===== src/rtl/latch_tx_pkg.sv =====
// ---------------------------------------------------------------------------
// latch_tx_pkg
//
// Shared definitions for the latch-targeted PISO transmitter:
//   - state_t        : FSM state encoding (IDLE / SHIFT / DONE)
//   - MIN_WIDTH      : smallest legal frame width
//   - MIN_BIT_CYCLES : smallest legal clocks-per-bit; one cycle with the latch
//                      open and one with it closed on stable data
//   - params_ok()    : parameter legality check used at elaboration time
// ---------------------------------------------------------------------------
package latch_tx_pkg;

  typedef enum logic [1:0] {
    ST_IDLE  = 2'd0,
    ST_SHIFT = 2'd1,
    ST_DONE  = 2'd2
  } state_t;

  localparam int MIN_WIDTH      = 2;
  localparam int MIN_BIT_CYCLES = 2;

  function automatic bit params_ok(input int width, input int bit_cycles);
    return (width >= MIN_WIDTH) && (bit_cycles >= MIN_BIT_CYCLES);
  endfunction

endpackage


===== src/rtl/piso_shreg.sv =====
// ---------------------------------------------------------------------------
// piso_shreg
//
// WIDTH-bit loadable shift register feeding the serial transmitter.
//
// Parameters:
//   WIDTH     : register width (>= 2)
//   LSB_FIRST : 1 shifts right and presents bit 0, 0 shifts left and
//               presents bit WIDTH-1
//
// Ports:
//   clk   : clock, rising edge
//   rst   : asynchronous active-high reset, clears the register
//   load  : capture din on the next edge (wins over shift)
//   shift : advance one bit toward the output on the next edge
//   din   : parallel word to load
//   dout  : bit currently presented at the output end
//   dnext : bit that will be presented after the next edge, given the
//           current load/shift request
// ---------------------------------------------------------------------------
module piso_shreg
  import latch_tx_pkg::*;
#(
  parameter int WIDTH     = 8,
  parameter bit LSB_FIRST = 1'b1
) (
  input  logic             clk,
  input  logic             rst,
  input  logic             load,
  input  logic             shift,
  input  logic [WIDTH-1:0] din,
  output logic             dout,
  output logic             dnext
);

  logic [WIDTH-1:0] data;
  logic [WIDTH-1:0] data_n;

  // Next register contents; load has priority so a back-to-back frame
  // can start on the same edge the previous one finishes.
  always_comb begin
    data_n = data;
    if (load) begin
      data_n = din;
    end else if (shift) begin
      if (LSB_FIRST) begin
        data_n = {1'b0, data[WIDTH-1:1]};
      end else begin
        data_n = {data[WIDTH-2:0], 1'b0};
      end
    end
  end

  always_ff @(posedge clk or posedge rst) begin
    if (rst) begin
      data <= '0;
    end else begin
      data <= data_n;
    end
  end

  // The top registers dnext into sd, so the serial output lines up with
  // the register contents without an extra cycle of latency.
  assign dout  = LSB_FIRST ? data[0]   : data[WIDTH-1];
  assign dnext = LSB_FIRST ? data_n[0] : data_n[WIDTH-1];

endmodule


===== src/rtl/latch_piso_tx.sv =====
// ---------------------------------------------------------------------------
// latch_piso_tx
//
// Parallel-in, serial-out transmitter driving a data/enable pair into an
// enable-gated D-latch. Each bit is held on sd for BIT_CYCLES clocks; sen is
// high for all but the last of those clocks, so the latch closes while sd is
// still stable.
//
// Parameters:
//   WIDTH      : frame width in bits (>= 2)
//   BIT_CYCLES : clocks per bit (>= 2)
//   LSB_FIRST  : 1 sends din[0] first, 0 sends din[WIDTH-1] first
//
// Ports:
//   clk  : clock, rising edge
//   rst  : asynchronous active-high reset
//   load : start-of-frame request, accepted in IDLE and DONE
//   din  : parallel word captured when load is accepted
//   sd   : serial data (registered)
//   sen  : serial enable / latch strobe (registered)
//   busy : high while a frame is being shifted out (registered)
//   done : one-cycle pulse after the last bit (registered)
// ---------------------------------------------------------------------------
module latch_piso_tx
  import latch_tx_pkg::*;
#(
  parameter int WIDTH      = 8,
  parameter int BIT_CYCLES = 2,
  parameter bit LSB_FIRST  = 1'b1
) (
  input  logic             clk,
  input  logic             rst,
  input  logic             load,
  input  logic [WIDTH-1:0] din,
  output logic             sd,
  output logic             sen,
  output logic             busy,
  output logic             done
);

  if (!params_ok(WIDTH, BIT_CYCLES)) begin : g_bad_params
    $error("latch_piso_tx: WIDTH and BIT_CYCLES must both be at least 2");
  end

  localparam int BW = $clog2(WIDTH);
  localparam int PW = $clog2(BIT_CYCLES);

  localparam logic [BW-1:0] BIT_LAST   = BW'(WIDTH - 1);
  localparam logic [PW-1:0] PHASE_LAST = PW'(BIT_CYCLES - 1);

  state_t        state;
  state_t        state_n;
  logic [BW-1:0] bitcnt;
  logic [BW-1:0] bitcnt_n;
  logic [PW-1:0] phase;
  logic [PW-1:0] phase_n;

  logic sh_load;
  logic sh_shift;
  logic sh_dout;
  logic sh_dnext;

  logic sd_n;
  logic sen_n;
  logic busy_n;
  logic done_n;

  piso_shreg #(
    .WIDTH     (WIDTH),
    .LSB_FIRST (LSB_FIRST)
  ) u_shreg (
    .clk   (clk),
    .rst   (rst),
    .load  (sh_load),
    .shift (sh_shift),
    .din   (din),
    .dout  (sh_dout),
    .dnext (sh_dnext)
  );

  // State, counter and pipeline registers. Reset clears everything at once,
  // which drops any partial frame without a done pulse.
  always_ff @(posedge clk or posedge rst) begin
    if (rst) begin
      state  <= ST_IDLE;
      bitcnt <= '0;
      phase  <= '0;
      sd     <= 1'b0;
      sen    <= 1'b0;
      busy   <= 1'b0;
      done   <= 1'b0;
    end else begin
      state  <= state_n;
      bitcnt <= bitcnt_n;
      phase  <= phase_n;
      sd     <= sd_n;
      sen    <= sen_n;
      busy   <= busy_n;
      done   <= done_n;
    end
  end

  // Next-state and counter logic. Loads are only honoured in IDLE and DONE,
  // so load/din activity during SHIFT cannot disturb a frame in flight.
  always_comb begin
    state_n  = state;
    bitcnt_n = bitcnt;
    phase_n  = phase;
    sh_load  = 1'b0;
    sh_shift = 1'b0;

    case (state)
      ST_IDLE, ST_DONE: begin
        if (load) begin
          sh_load  = 1'b1;
          bitcnt_n = '0;
          phase_n  = '0;
          state_n  = ST_SHIFT;
        end else begin
          state_n  = ST_IDLE;
        end
      end

      ST_SHIFT: begin
        if (phase == PHASE_LAST) begin
          phase_n  = '0;
          sh_shift = 1'b1;
          if (bitcnt == BIT_LAST) begin
            bitcnt_n = '0;
            state_n  = ST_DONE;
          end else begin
            bitcnt_n = bitcnt + BW'(1);
          end
        end else begin
          phase_n = phase + PW'(1);
        end
      end

      default: begin
        state_n  = ST_IDLE;
        bitcnt_n = '0;
        phase_n  = '0;
      end
    endcase
  end

  // Outputs are decoded from the next state so they appear in the same
  // cycle as the state they describe, with no input-to-output path.
  // sen drops on the final phase of each bit while sd is held.
  always_comb begin
    sd_n   = 1'b0;
    sen_n  = 1'b0;
    busy_n = 1'b0;
    done_n = 1'b0;

    if (state_n == ST_SHIFT) begin
      busy_n = 1'b1;
      sen_n  = (phase_n != PHASE_LAST);
      sd_n   = (sh_load || sh_shift) ? sh_dnext : sh_dout;
    end

    if (state_n == ST_DONE) begin
      done_n = 1'b1;
    end
  end

endmodule


===== config.mk =====
export PLATFORM = asap7
export DESIGN_NAME = latch_piso_tx
export DESIGN_NICKNAME = d
export VERILOG_FILES = /design/src/rtl/latch_tx_pkg.sv /design/src/rtl/piso_shreg.sv /design/src/rtl/latch_piso_tx.sv
export SDC_FILE = /design/constraint.sdc
export NUM_CORES = 1
export LEC_CHECK = 0
export BUFFER_PORTS_ARGS = -buffer_cell BUFx2_ASAP7_75t_R
export CAP_MARGIN = 15
export CORE_UTILIZATION = 58
export CORNER = BC
export DETAILED_ROUTE_END_ITERATION = 7
export GPL_ROUTABILITY_DRIVEN = 0
export PLACE_DENSITY = 0.94
export SLEW_MARGIN = 20
export SYNTH_ARGS = -nofsm -noshare
export SYNTH_HDL_FRONTEND = slang
export SYNTH_SLANG_ARGS = --single-unit

===== constraint.sdc =====
# times in ps, capacitances in fF
create_clock -name clk -period 385 [get_ports clk]
set_input_delay 38.5 -clock clk [delete_from_list [all_inputs] [get_ports clk]]
set_output_delay 38.5 -clock clk [all_outputs]
set_load 5 [all_outputs]

==> summary.txt, run 1 <==
Outcome
  • Status: finished, final reports clean

Timing
  • Final min period: 170 ps
  • Sum Neg Setup Slack: 0 ps
  • Fin. Hold Viols: 0
  • F_max: 5870 MHz
  • Max-slew violations: 0
  • RSZ-0062 raised after global routing: no
  • Slew headroom: 70.3%
  • Final Skew: 2.29 ps
  • Final period util: 44.3%
  • Setup violators final: 0
  • Least-Margin Pin Slew: 95.1 ps

Clocking
  • CTS HTree Levels: 1
  • Clock-pin slew on the worst setup and hold paths: 20 ps
  • Cts repair resizes: 0
  • Hold Buf Count CTS: 0
  • Post-CTS setup buffer count: 0
  • Clock tree buffer depth: 2
  • Num CTS Buffers: 3
  • Clock Root Buffer: BUFx2
  • CTS sink cnt: 16
  • Worst skew pair latency: 32 ps
  • CTS tree: built

Die
  • # IOs: 15
  • Core ar.: 18.9 um^2
  • Starting Density: 60.2%
  • Row count: 16
  • Die area: 41.3 um^2
  • Die X: 6.43 um
  • Die height: 6.43 um

Yosys
  • Largest family of logic cells by synthesized area: compound AO/OA/AOI/OAI gates
  • Seq cells post-synth: 16
  • Post-synthesis adder-cell area fraction: 0%
  • Avg Cell Area, Syn: 0.150 um^2
  • Xor and xnor area share after synthesis: 0%
  • Seq/Total Area, Yosys: 53.3%
  • Post-Syn Area: 11.4 um^2
  • Post-Synthesis Cells: 76
  • Compound-Gate Fraction of Synth Area: 21.7%
  • Netlist cell types: 21
  • Ys Warns: 1
  • Post-synthesis simple-gate area fraction: 17.1%

Setup path
  • Critical path class: flop to output pin
  • Crit path DAT: 132 ps
  • Worst reg2reg path endpoint: bitcnt[2]$_DFFE_PP0P_
  • Critical-path maximum fanout: 5
  • Worst Setup End Kind: output pin
  • Data required, critical path: 347 ps
  • Flop-to-flop setup slack: 217 ps
  • R2R Path Start: phase$_DFF_PP0_
  • R2R cell count: 3
  • Critical path launch point type: flop
  • Crit. Startpoint: busy$_DFF_PP0_

Power and ir drop
  • Overall power: 0.000327 W
  • Pwr/cell area: 23,100 mW/mm^2
  • Lkg Pwr: 5.87 nW
  • Peak supply drop: 0.00669 V

Place
  • PortBufs: 14
  • Hpwl dp: 147 um

Routing
  • Final ANT Viol Nets: 0
  • DRC Markers: 0
  • Wirelength per Cell: 1.35 um
  • Detailed Route Iter0 Violations: 19
  • DRT Pass-1 Iters: 3
  • Via/cell ratio: 5.60
  • Final wirelength: 187 um
  • Vias: 778

Cells and area
  • Commonest non-fill, non-tap cell in the layout: BUFx2
  • Diode count: 0
  • Most frequent cells in the layout: 17 x BUFx2, 16 x DFFASRHQNx1, 16 x TIEHIx1
  • Layout cell share with drive strength beyond 1: 29.9%
  • # nets final: 119
  • Area delta synth->final: 24.4%

Worst hold path
  • Min-Delay Startpoint: din[3]
  • Hold path depth: 2
  • Min-Delay Path Class: input port to flop
  • Hold Crit Endpoint: u_shreg.data[3]$_DFFE_PP0P_

Global routing
  • First-pass GRT wire length: 310 um
  • Vias in the first global route: 731
  • GRT Total Usage: 6.01%
  • Largest net degree at the start of global routing: 17
  • Total grt overflow: 0

Flow run
  • Max-cap violations: 0
power breakdown:
part	internal, W	total, W	switching, W
Combinational	0.0000797	0.000161	0.0000808
Sequential	0.000101	0.000125	0.0000236
Clock	0.0000222	0.0000414	0.0000192
final cells by class:
type / count / area (um^2)
well taps: 32 / 0.933
inverters: 14 / 0.627
clock buffers: 4 / 0.394
tie cells: 16 / 0.700
repair buffers: 14 / 1.02
multi-input cells: 43 / 4.40
fillers: 82 / 4.75
flip-flops and latches: 16 / 6.07
worst max-delay path: stages (launching register included):
cell and delay (ps):
DFFASRHQNx1 53, INVx1 21, BUFx2 24
flip-flops by register name, indices dropped and copies added (netlist names):
register / flops
done: 1
sen: 1
u_shreg.data: 8
phase: 1
bitcnt: 3
sd: 1
busy: 1
metal layers:
layer  share of wire (%)  vias to the layer above  wire [um]  track usage (%)
M5                   6.4                        0         12             3.11
M4                    11                       14         21             2.42
M1                     -                      305          -                -
M2                    32                      398         60             12.5
M7                     0                        -          0                0
M6                     0                        0          0                0
M3                    50                       61         93             11.6
worst max path at each step:
| stage | end | slack (ps) | cells after the start |
|---|---|---|---|
| after floorplan | bitcnt[2]$_DFFE_PP0P_ | 222 | 5 |
| after global placement | bitcnt[2]$_DFFE_PP0P_ | 224 | 3 |
| after detailed placement | bitcnt[2]$_DFFE_PP0P_ | 221 | 3 |
| after CTS | busy | 215 | 2 |
| after global routing | busy | 211 | 2 |
| final | busy | 215 | 2 |
synthesized netlist by cell type (all sizes together):
cell | number | area (um^2)
OR4 | 1 | 0.102
AND2 | 3 | 0.262
INV | 14 | 0.627
AND3 | 6 | 0.525
BUF | 2 | 0.233
OR2 | 2 | 0.175
DFFASRHQN | 16 | 6.07
NOR2 | 5 | 0.437
AO21 | 4 | 0.365
OR3 | 3 | 0.262
AO32 | 1 | 0.117
AO221 | 6 | 0.875
OA211 | 3 | 0.350
NAND2 | 2 | 0.175
OA21 | 4 | 0.408
OAI21 | 2 | 0.233
TIEHI | 1 | 0.0437
AOI21 | 1 | 0.117
through the flow:
| stage | util (%) | cell area (um^2) | hold WS (ps) | std cells | setup WS, ps |
|---|---|---|---|---|---|
| 6_report | 74.8 | 14.1 | 18.4 | 139 | 215 |
| 2_1_floorplan | - | 12.0 | 38.6 | 91 | 222 |
| 3_5_place_dp | 72.8 | 13.7 | 40.6 | 135 | 221 |
| 5_1_grt | 74.8 | 14.1 | 17.5 | 139 | 211 |
| 4_1_cts | 74.8 | 14.1 | 18.6 | 139 | 215 |
| 3_3_place_gp | 72.8 | 13.7 | 39.8 | 135 | 224 |
cells by family after synthesis:
kind of cell / count (synthesis)
flip-flops: 16
AO/OA/AOI/OAI: 21
other: 1
AND/OR/NAND/NOR: 22
buffers and inverters: 16
Note: power is estimated with default switching activity, not from simulation.
==> run 2: changes to the inputs <==
--- a/config.mk
+++ b/config.mk
@@ -5,13 +5,14 @@
 export SDC_FILE = /design/constraint.sdc
 export NUM_CORES = 1
 export LEC_CHECK = 0
+export ABC_AREA = 1
 export BUFFER_PORTS_ARGS = -buffer_cell BUFx2_ASAP7_75t_R
 export CAP_MARGIN = 15
-export CORE_UTILIZATION = 58
+export CORE_UTILIZATION = 55
 export CORNER = BC
 export DETAILED_ROUTE_END_ITERATION = 7
 export GPL_ROUTABILITY_DRIVEN = 0
-export PLACE_DENSITY = 0.94
+export PLACE_DENSITY = 0.9
 export SLEW_MARGIN = 20
 export SYNTH_ARGS = -nofsm -noshare
 export SYNTH_HDL_FRONTEND = slang
==> constraint.sdc (replaced) <==
# times in ps, capacitances in fF
create_clock -name clk -period 160 [get_ports clk]
set_input_delay 16 -clock clk [delete_from_list [all_inputs] [get_ports clk]]
set_output_delay 16 -clock clk [all_outputs]
set_load 5 [all_outputs]
==> summary.txt, run 2 <==
Yosys
  • Most common cell in the netlist: DFFASRHQNx1 (unchanged)
  • Ys Warns: 1 (unchanged)
  • Synth top cells by count: 16 x DFFASRHQNx1, 15 x INVx1, 7 x NAND2x1, 7 x OAI21x1 (was 16 x DFFASRHQNx1, 13 x INVx1, 6 x AND3x1, 6 x AO221x1, 5 x NOR2x1)
  • Post-synth top area share: 49.3% (was 53.3%)
  • Seq/Total Area, Yosys: 49.3% (was 53.3%)
  • Async set-reset flop share out of synthesis: 100% (unchanged)
  • Avg Cell Area, Syn: 0.150 um^2 (about the same)
  • Seq cells post-synth: 16 (unchanged)
  • Top cell type by total area after synthesis: DFFASRHQNx1 (unchanged)
  • Netlist cell types: 20 (was 21)
  • Post-Syn Area: 12.3 um^2 (was 11.4 um^2)
  • Synth top area cells: DFFASRHQNx1 49%, AOI22x1 7.1%, OAI21x1 6.6%, INVx1 5.3%, NAND2x1 5.0% (was DFFASRHQNx1 53%, AO221x1 7.7%, INVx1 5.0%, AND3x1 4.6%, NOR2x1 3.8%)
  • Post-Synthesis Cells: 82 (was 76)
  • Most used DFF post-synth: DFFASRHQNx1 (unchanged)

Cells and area
  • Reg with most FFs: u_shreg.data (unchanged)
  • Area delta synth->final: 30.2% (was 24.4%)
  • Largest regs: u_shreg.data: 8 flops, bitcnt: 3 flops (unchanged)
  • Layout cell share with drive strength beyond 1: 30.6% (was 29.9%)
  • Diode count: 0 (unchanged)
  • Most frequent cells in the layout: 24 x BUFx2, 16 x DFFASRHQNx1, 16 x TIEHIx1 (was 17 x BUFx2, 16 x DFFASRHQNx1, 16 x TIEHIx1)
  • Post-route cell area: 16.0 um^2 (was 14.1 um^2)
  • Max FFs per register: 8 (unchanged)
  • Commonest non-fill, non-tap cell in the layout: BUFx2 (unchanged)
  • # nets final: 136 (was 119)

Power and ir drop
  • Gate power share: 54.3% (was 49.1%)
  • Pwr/cell area: 50,800 mW/mm^2 (was 23,100 mW/mm^2)
  • Seq pwr share: 33.3% (was 38.2%)
  • Sw frac: 44.6% (was 37.8%)
  • Lkg Pwr: 7.49 nW (was 5.87 nW)
  • Clock power share: 12.3% (was 12.7%)
  • Peak supply drop: 0.0174 V (was 0.00669 V)
  • Switch Pwr: 0.000363 W (was 0.000124 W)
  • Int Power: 0.000450 W (was 0.000203 W)

Routing
  • Final ANT Viol Nets: 0 (unchanged)
  • Detailed Route Iter0 Violations: 6 (was 19)
  • M2 wire length: 67 um (was 60 um)
  • DRC Markers: 0 (unchanged)
  • Wire length on M4: 18 um (was 21 um)
  • Via/cell ratio: 5.26 (was 5.60)
  • DRT Pass-1 Iters: 2 (was 3)
  • Vias: 831 (was 778)
  • WL M3: 94 um (was 93 um)
  • Uppermost layer routed: M5 (unchanged)
  • Wirelength per Cell: 1.21 um (was 1.35 um)
  • Final wirelength: 191 um (was 187 um)

Die
  • Core ar.: 21.6 um^2 (was 18.9 um^2)
  • Row count: 17 (was 16)
  • Die height: 6.73 um (was 6.43 um)
  • # IOs: 15 (unchanged)
  • Starting Density: 57.0% (was 60.2%)
  • Die X: 6.73 um (was 6.43 um)
  • Die area: 45.3 um^2 (was 41.3 um^2)

Timing
  • RSZ-0062 raised after global routing: no (unchanged)
  • Slew headroom: 70.3% (about the same)
  • Max-slew violations: 0 (unchanged)
  • Fin. Hold Viols: 0 (unchanged)
  • Final period util: 96.2%
  • Setup violators final: 0 (unchanged)
  • F_max: 6500 MHz
  • Final hold slack: 2.52 ps (was 18.4 ps)
  • Final worst-path setup slack: 6.05 ps (was 215 ps)
  • Least-Margin Pin Slew: 95.2 ps (was 95.1 ps)
  • Final Skew: 2.07 ps (was 2.29 ps)
  • Final min period: 154 ps
  • Sum Neg Setup Slack: 0 ps (unchanged)

Setup path
  • Data required, critical path: 181 ps (was 347 ps)
  • CP top delay family: flip-flops (unchanged)
  • Crit path DAT: 175 ps (was 132 ps)
  • Top cell by count, worst path: NAND2x2
  • Critical path launch point type: flop (unchanged)
  • Worst Setup End Kind: flop (was output pin)
  • Critical path class: flop to flop (was flop to output pin)
  • Buf/Inv on CP: 2 (unchanged)
  • Crit-path slowest cell: DFFASRHQNx1 (unchanged)
  • Crit path largest cell delay: 61 ps (was 53 ps)
  • Cells along the critical path: INVx5 -> NAND2x2 -> NOR2x2 -> BUFx4f -> AOI22x1 -> NAND2x2 (was INVx1 -> BUFx2)
  • Critical-path maximum fanout: 6 (was 5)

Worst hold path
  • Min-Delay Path Class: input port to async pin (was input port to flop)

Place
  • PortBufs: 14 (unchanged)
  • Area of placed instances: 15.1 um^2 (was 13.7 um^2)
  • Hpwl dp: 153 um (was 147 um)
  • Dpl ws: 5.76 ps (was 221 ps)

Clocking
  • CTS HTree Levels: 1 (unchanged)
  • Post-CTS setup buffer count: 0 (unchanged)
  • CTS sink cnt: 16 (unchanged)
  • CTS tree: built (unchanged)
  • Num CTS Buffers: 3 (unchanged)
  • Clock Root Buffer: BUFx2 (unchanged)
  • Clock tree buffer depth: 2 (unchanged)
  • Worst skew pair latency: 32 ps (about the same)
  • Clock-pin slew on the worst setup and hold paths: 20 ps (about the same)

Global routing
  • Total grt overflow: 0 (unchanged)
  • First-pass GRT wire length: 348 um (was 310 um)
  • Vias in the first global route: 831 (was 731)
  • Largest net degree at the start of global routing: 17 (unchanged)
  • GRT Total Usage: 6.29% (was 6.01%)

Flow run
  • Max-cap violations: 0 (unchanged)

Outcome
  • Status: finished, final reports clean (unchanged)
## run 2: cell types whose count changed after synthesis, sizes merged, moves of 3 or more
cell / delta
AND3: -4
AO221: -6
AOI22: +6
INV: +3
NAND2: +8
NOR2: +3
OA21: -3
OA211: -3
OAI21: +5
OR3: -3
## run 2: kinds of logic after synthesis
group | count (synthesis) | synth area share, %
compound gates | 23 | 21.7
simple gates | 23 | 19.5
buf+inv | 18 | 7.83
flops | 16 | 49.3
xor+xnor | 1 | 1.30
other cells | 1 | 0.356
## run 2: what timing repair did
item,CTS,global route
hold buffers,7,0
resized for setup,0,1
hold endpoints to repair,7,0
setup endpoints to repair,0,2
## run 2: final timing paths
path / startpoint / end / slack (ps) / cells after the start
max reg2reg: busy$_DFF_PP0_ / u_shreg.data[5]$_DFFE_PP0P_ / 6 / 6
min reg2reg: u_shreg.data[2]$_DFFE_PP0P_ / u_shreg.data[2]$_DFFE_PP0P_ / 38 / 1
max: busy$_DFF_PP0_ / u_shreg.data[5]$_DFFE_PP0P_ / 6 / 6
min in group clk: din[7] / u_shreg.data[7]$_DFFE_PP0P_ / 4 / 3
max in group asynchronous: rst / sd$_DFF_PP0_ / 141 / 2
min: rst / u_shreg.data[6]$_DFFE_PP0P_ / 3 / 2
## run 2: through the flow
stage / cells / power (W) / utilization (%)
2_1_floorplan: 97 / 0.000645 / -
4_1_cts: 158 / 0.000813 / 74.1
3_3_place_gp: 147 / 0.000704 / 69.9
3_5_place_dp: 147 / 0.000711 / 69.9
6_report: 158 / 0.000813 / 74.2
5_1_grt: 158 / 0.000844 / 74.2
## run 2: metal layers
layer  global-route usage (%)  vias to the layer above
M7                          0                        -
M6                          0                        0
M5                       3.38                        0
M4                       1.75                       11
M3                       12.5                       44
M2                       13.3                      448
M1                          -                      328
## run 2: area by class of cell
type                            count  area, um^2
Tie cell                           16       0.700
Fill cell                         121        5.55
Tap cell                           34       0.991
Timing Repair Buffer               24        1.82
Inverter                           17       0.816
Clock buffer                        4       0.394
Sequential cell                    16        6.07
Multi-Input combinational cell     47        5.22
## run 2: power by group through the flow
stage	registers [W]	clock network, W	logic, W
floorplan	0.000277	0	0.000367
global placement	0.000275	0	0.000430
detailed placement	0.000276	0	0.000436
CTS	0.000271	0.000101	0.000441
global route	0.000274	0.000106	0.000464
finish	0.000271	0.000100	0.000442
==> run 3: changes to the inputs <==
--- a/config.mk
+++ b/config.mk
@@ -8,6 +8,7 @@
 export ABC_AREA = 1
 export BUFFER_PORTS_ARGS = -buffer_cell BUFx2_ASAP7_75t_R
 export CAP_MARGIN = 15
+export CORE_MARGIN = 2
 export CORE_UTILIZATION = 55
 export CORNER = BC
 export DETAILED_ROUTE_END_ITERATION = 7
==> summary.txt, run 3 (synthesis results as in run 2) <==
Outcome
  • Status: finished, final reports clean (unchanged)

Clocking
  • Clock Root Buffer: BUFx2 (unchanged)
  • Post-CTS setup buffer count: 0 (unchanged)
  • CTS tree: built (unchanged)
  • Clock tree buffer depth: 2 (unchanged)
  • Worst skew pair latency: 32 ps (about the same)
  • Num CTS Buffers: 3 (unchanged)
  • CTS HTree Levels: 1 (unchanged)
  • CTS sink cnt: 16 (unchanged)
  • Clock-pin slew on the worst setup and hold paths: 21 ps (was 20 ps)

Routing
  • Wirelength per Cell: 1.29 um (was 1.21 um)
  • DRT Pass-1 Iters: 2 (unchanged)
  • Final wirelength: 201 um (was 191 um)
  • DRC Markers: 0 (unchanged)
  • Vias: 819 (was 831)
  • Wire length on M4: 22 um (was 18 um)
  • WL M3: 96 um (was 94 um)
  • Via/cell ratio: 5.25 (was 5.26)
  • M2 wire length: 71 um (was 67 um)
  • Final ANT Viol Nets: 0 (unchanged)
  • Detailed Route Iter0 Violations: 12 (was 6)

Timing
  • Final Skew: 2.54 ps (was 2.07 ps)
  • F_max: 6430 MHz (was 6500 MHz)
  • Least-Margin Pin Slew: 93.1 ps (was 95.2 ps)
  • Max-slew violations: 0 (unchanged)
  • Setup violators final: 0 (unchanged)
  • Sum Neg Setup Slack: 0 ps (unchanged)
  • RSZ-0062 raised after global routing: no (unchanged)
  • Final min period: 156 ps (was 154 ps)
  • Final period util: 97.3% (was 96.2%)
  • Fin. Hold Viols: 0 (unchanged)
  • Slew headroom: 70.9% (was 70.3%)

Global routing
  • Largest net degree at the start of global routing: 17 (unchanged)
  • GRT Total Usage: 3.63% (was 6.29%)
  • First-pass GRT wire length: 359 um (was 348 um)
  • Total grt overflow: 0 (unchanged)
  • Vias in the first global route: 818 (was 831)

Setup path
  • Crit path DAT: 176 ps (was 175 ps)
  • Worst Setup End Kind: flop (unchanged)
  • Crit. Startpoint: busy$_DFF_PP0_ (unchanged)
  • Data required, critical path: 180 ps (was 181 ps)
  • Critical path launch point type: flop (unchanged)
  • R2R Path Start: busy$_DFF_PP0_ (unchanged)
  • Critical path class: flop to flop (unchanged)
  • Critical-path maximum fanout: 5 (was 6)

Die
  • Starting Density: 61.3% (was 57.0%)
  • Core ar.: 20.1 um^2 (was 21.6 um^2)
  • Row count: 16 (was 17)
  • # IOs: 15 (unchanged)
  • Die height: 8.73 um (was 6.73 um)
  • Die area: 76.2 um^2 (was 45.3 um^2)
  • Die X: 8.73 um (was 6.73 um)

Place
  • Hpwl dp: 169 um (was 153 um)
  • PortBufs: 14 (unchanged)
  • Placed cell count: 145 (was 147)
  • Area of placed instances: 15.1 um^2 (unchanged)

Power and ir drop
  • Lkg Pwr: 7.53 nW (was 7.49 nW)
  • Pwr/cell area: 51,300 mW/mm^2 (was 50,800 mW/mm^2)
  • Peak supply drop: 0.0198 V (was 0.0174 V)
  • Overall power: 0.000819 W (was 0.000813 W)

Worst hold path
  • Min-Delay Path Class: input port to async pin (unchanged)

Cells and area
  • Post-route cell area: 16.0 um^2 (about the same)
  • Layout cell share with drive strength beyond 1: 30.6% (unchanged)
  • Max FFs per register: 8 (unchanged)
  • Largest regs: u_shreg.data: 8 flops, bitcnt: 3 flops (unchanged)
  • Diode count: 0 (unchanged)
  • Commonest non-fill, non-tap cell in the layout: BUFx2 (unchanged)
  • # nets final: 136 (unchanged)
  • Reg with most FFs: u_shreg.data (unchanged)
  • Most frequent cells in the layout: 24 x BUFx2, 16 x DFFASRHQNx1, 16 x TIEHIx1 (unchanged)
  • Area delta synth->final: 30.0% (was 30.2%)
  • Fin cells: 156 (was 158)

Flow run
  • Max-cap violations: 0 (unchanged)
[run 3: cell count changes in the layout (fill, tap and decap cells not counted)]
cell    change
BUFx4f      -1
BUFx6f      +1
[run 3: metrics by stage]
stage | hold WS [ps] | setup slack (ps) | util [%]
final | 2.02 | 4.37 | 79.7
after global routing | 2.43 | 0.790 | 79.7
after CTS | 3.20 | 4.71 | 79.7
after detailed placement | 31.5 | 7.56 | 75.1
after global placement | 31.5 | 11.4 | 75.1
after floorplan | 17.8 | 1.58 | -
[run 3: worst paths after layout]
path                                          endpoint  cells after the start  slack, ps
max                        u_shreg.data[6]$_DFFE_PP0P_                      6          4
min                        u_shreg.data[6]$_DFFE_PP0P_                      2          2
max reg2reg                u_shreg.data[6]$_DFFE_PP0P_                      6          4
min reg2reg                u_shreg.data[3]$_DFFE_PP0P_                      1         38
max in group asynchronous        bitcnt[1]$_DFFE_PP0P_                      2        141
min in group clk           u_shreg.data[7]$_DFFE_PP0P_                      3          5
[run 3: layout make-up]
type                    instances  area, um^2
inverters                      17       0.816
well taps                      32       0.933
multi-input cells              47        5.22
flip-flops and latches         16        6.07
fillers                        97        4.08
tie cells                      16       0.700
clock buffers                   4       0.394
repair buffers                 24        1.85
[run 3: worst max-delay path, stage by stage, from the launching register on]
cell	delay [ps]
DFFASRHQNx1	61
INVx5	12
NAND2x2	14
NOR2x2	17
BUFx6f	18
AOI22x1	11
NAND2x2	9
[run 3: power breakdown]
group	leakage, nW	switching (W)	internal [W]
sequential	1.76	0.0000480	0.000223
clock	0.283	0.0000474	0.0000534
combinational	5.48	0.000268	0.000179
[run 3: what timing repair did]
action	4_1_cts	5_1_grt
endpoints found under the hold margin	7	0
hold buffers	7	0
resized for setup	0	0
[run 3: layer usage]
layer	GRT usage [%]	share of wire, %
M2	7.27	35
M3	6.79	48
M4	1.85	11
M5	1.93	5.0
M6	0	0
M7	0	0
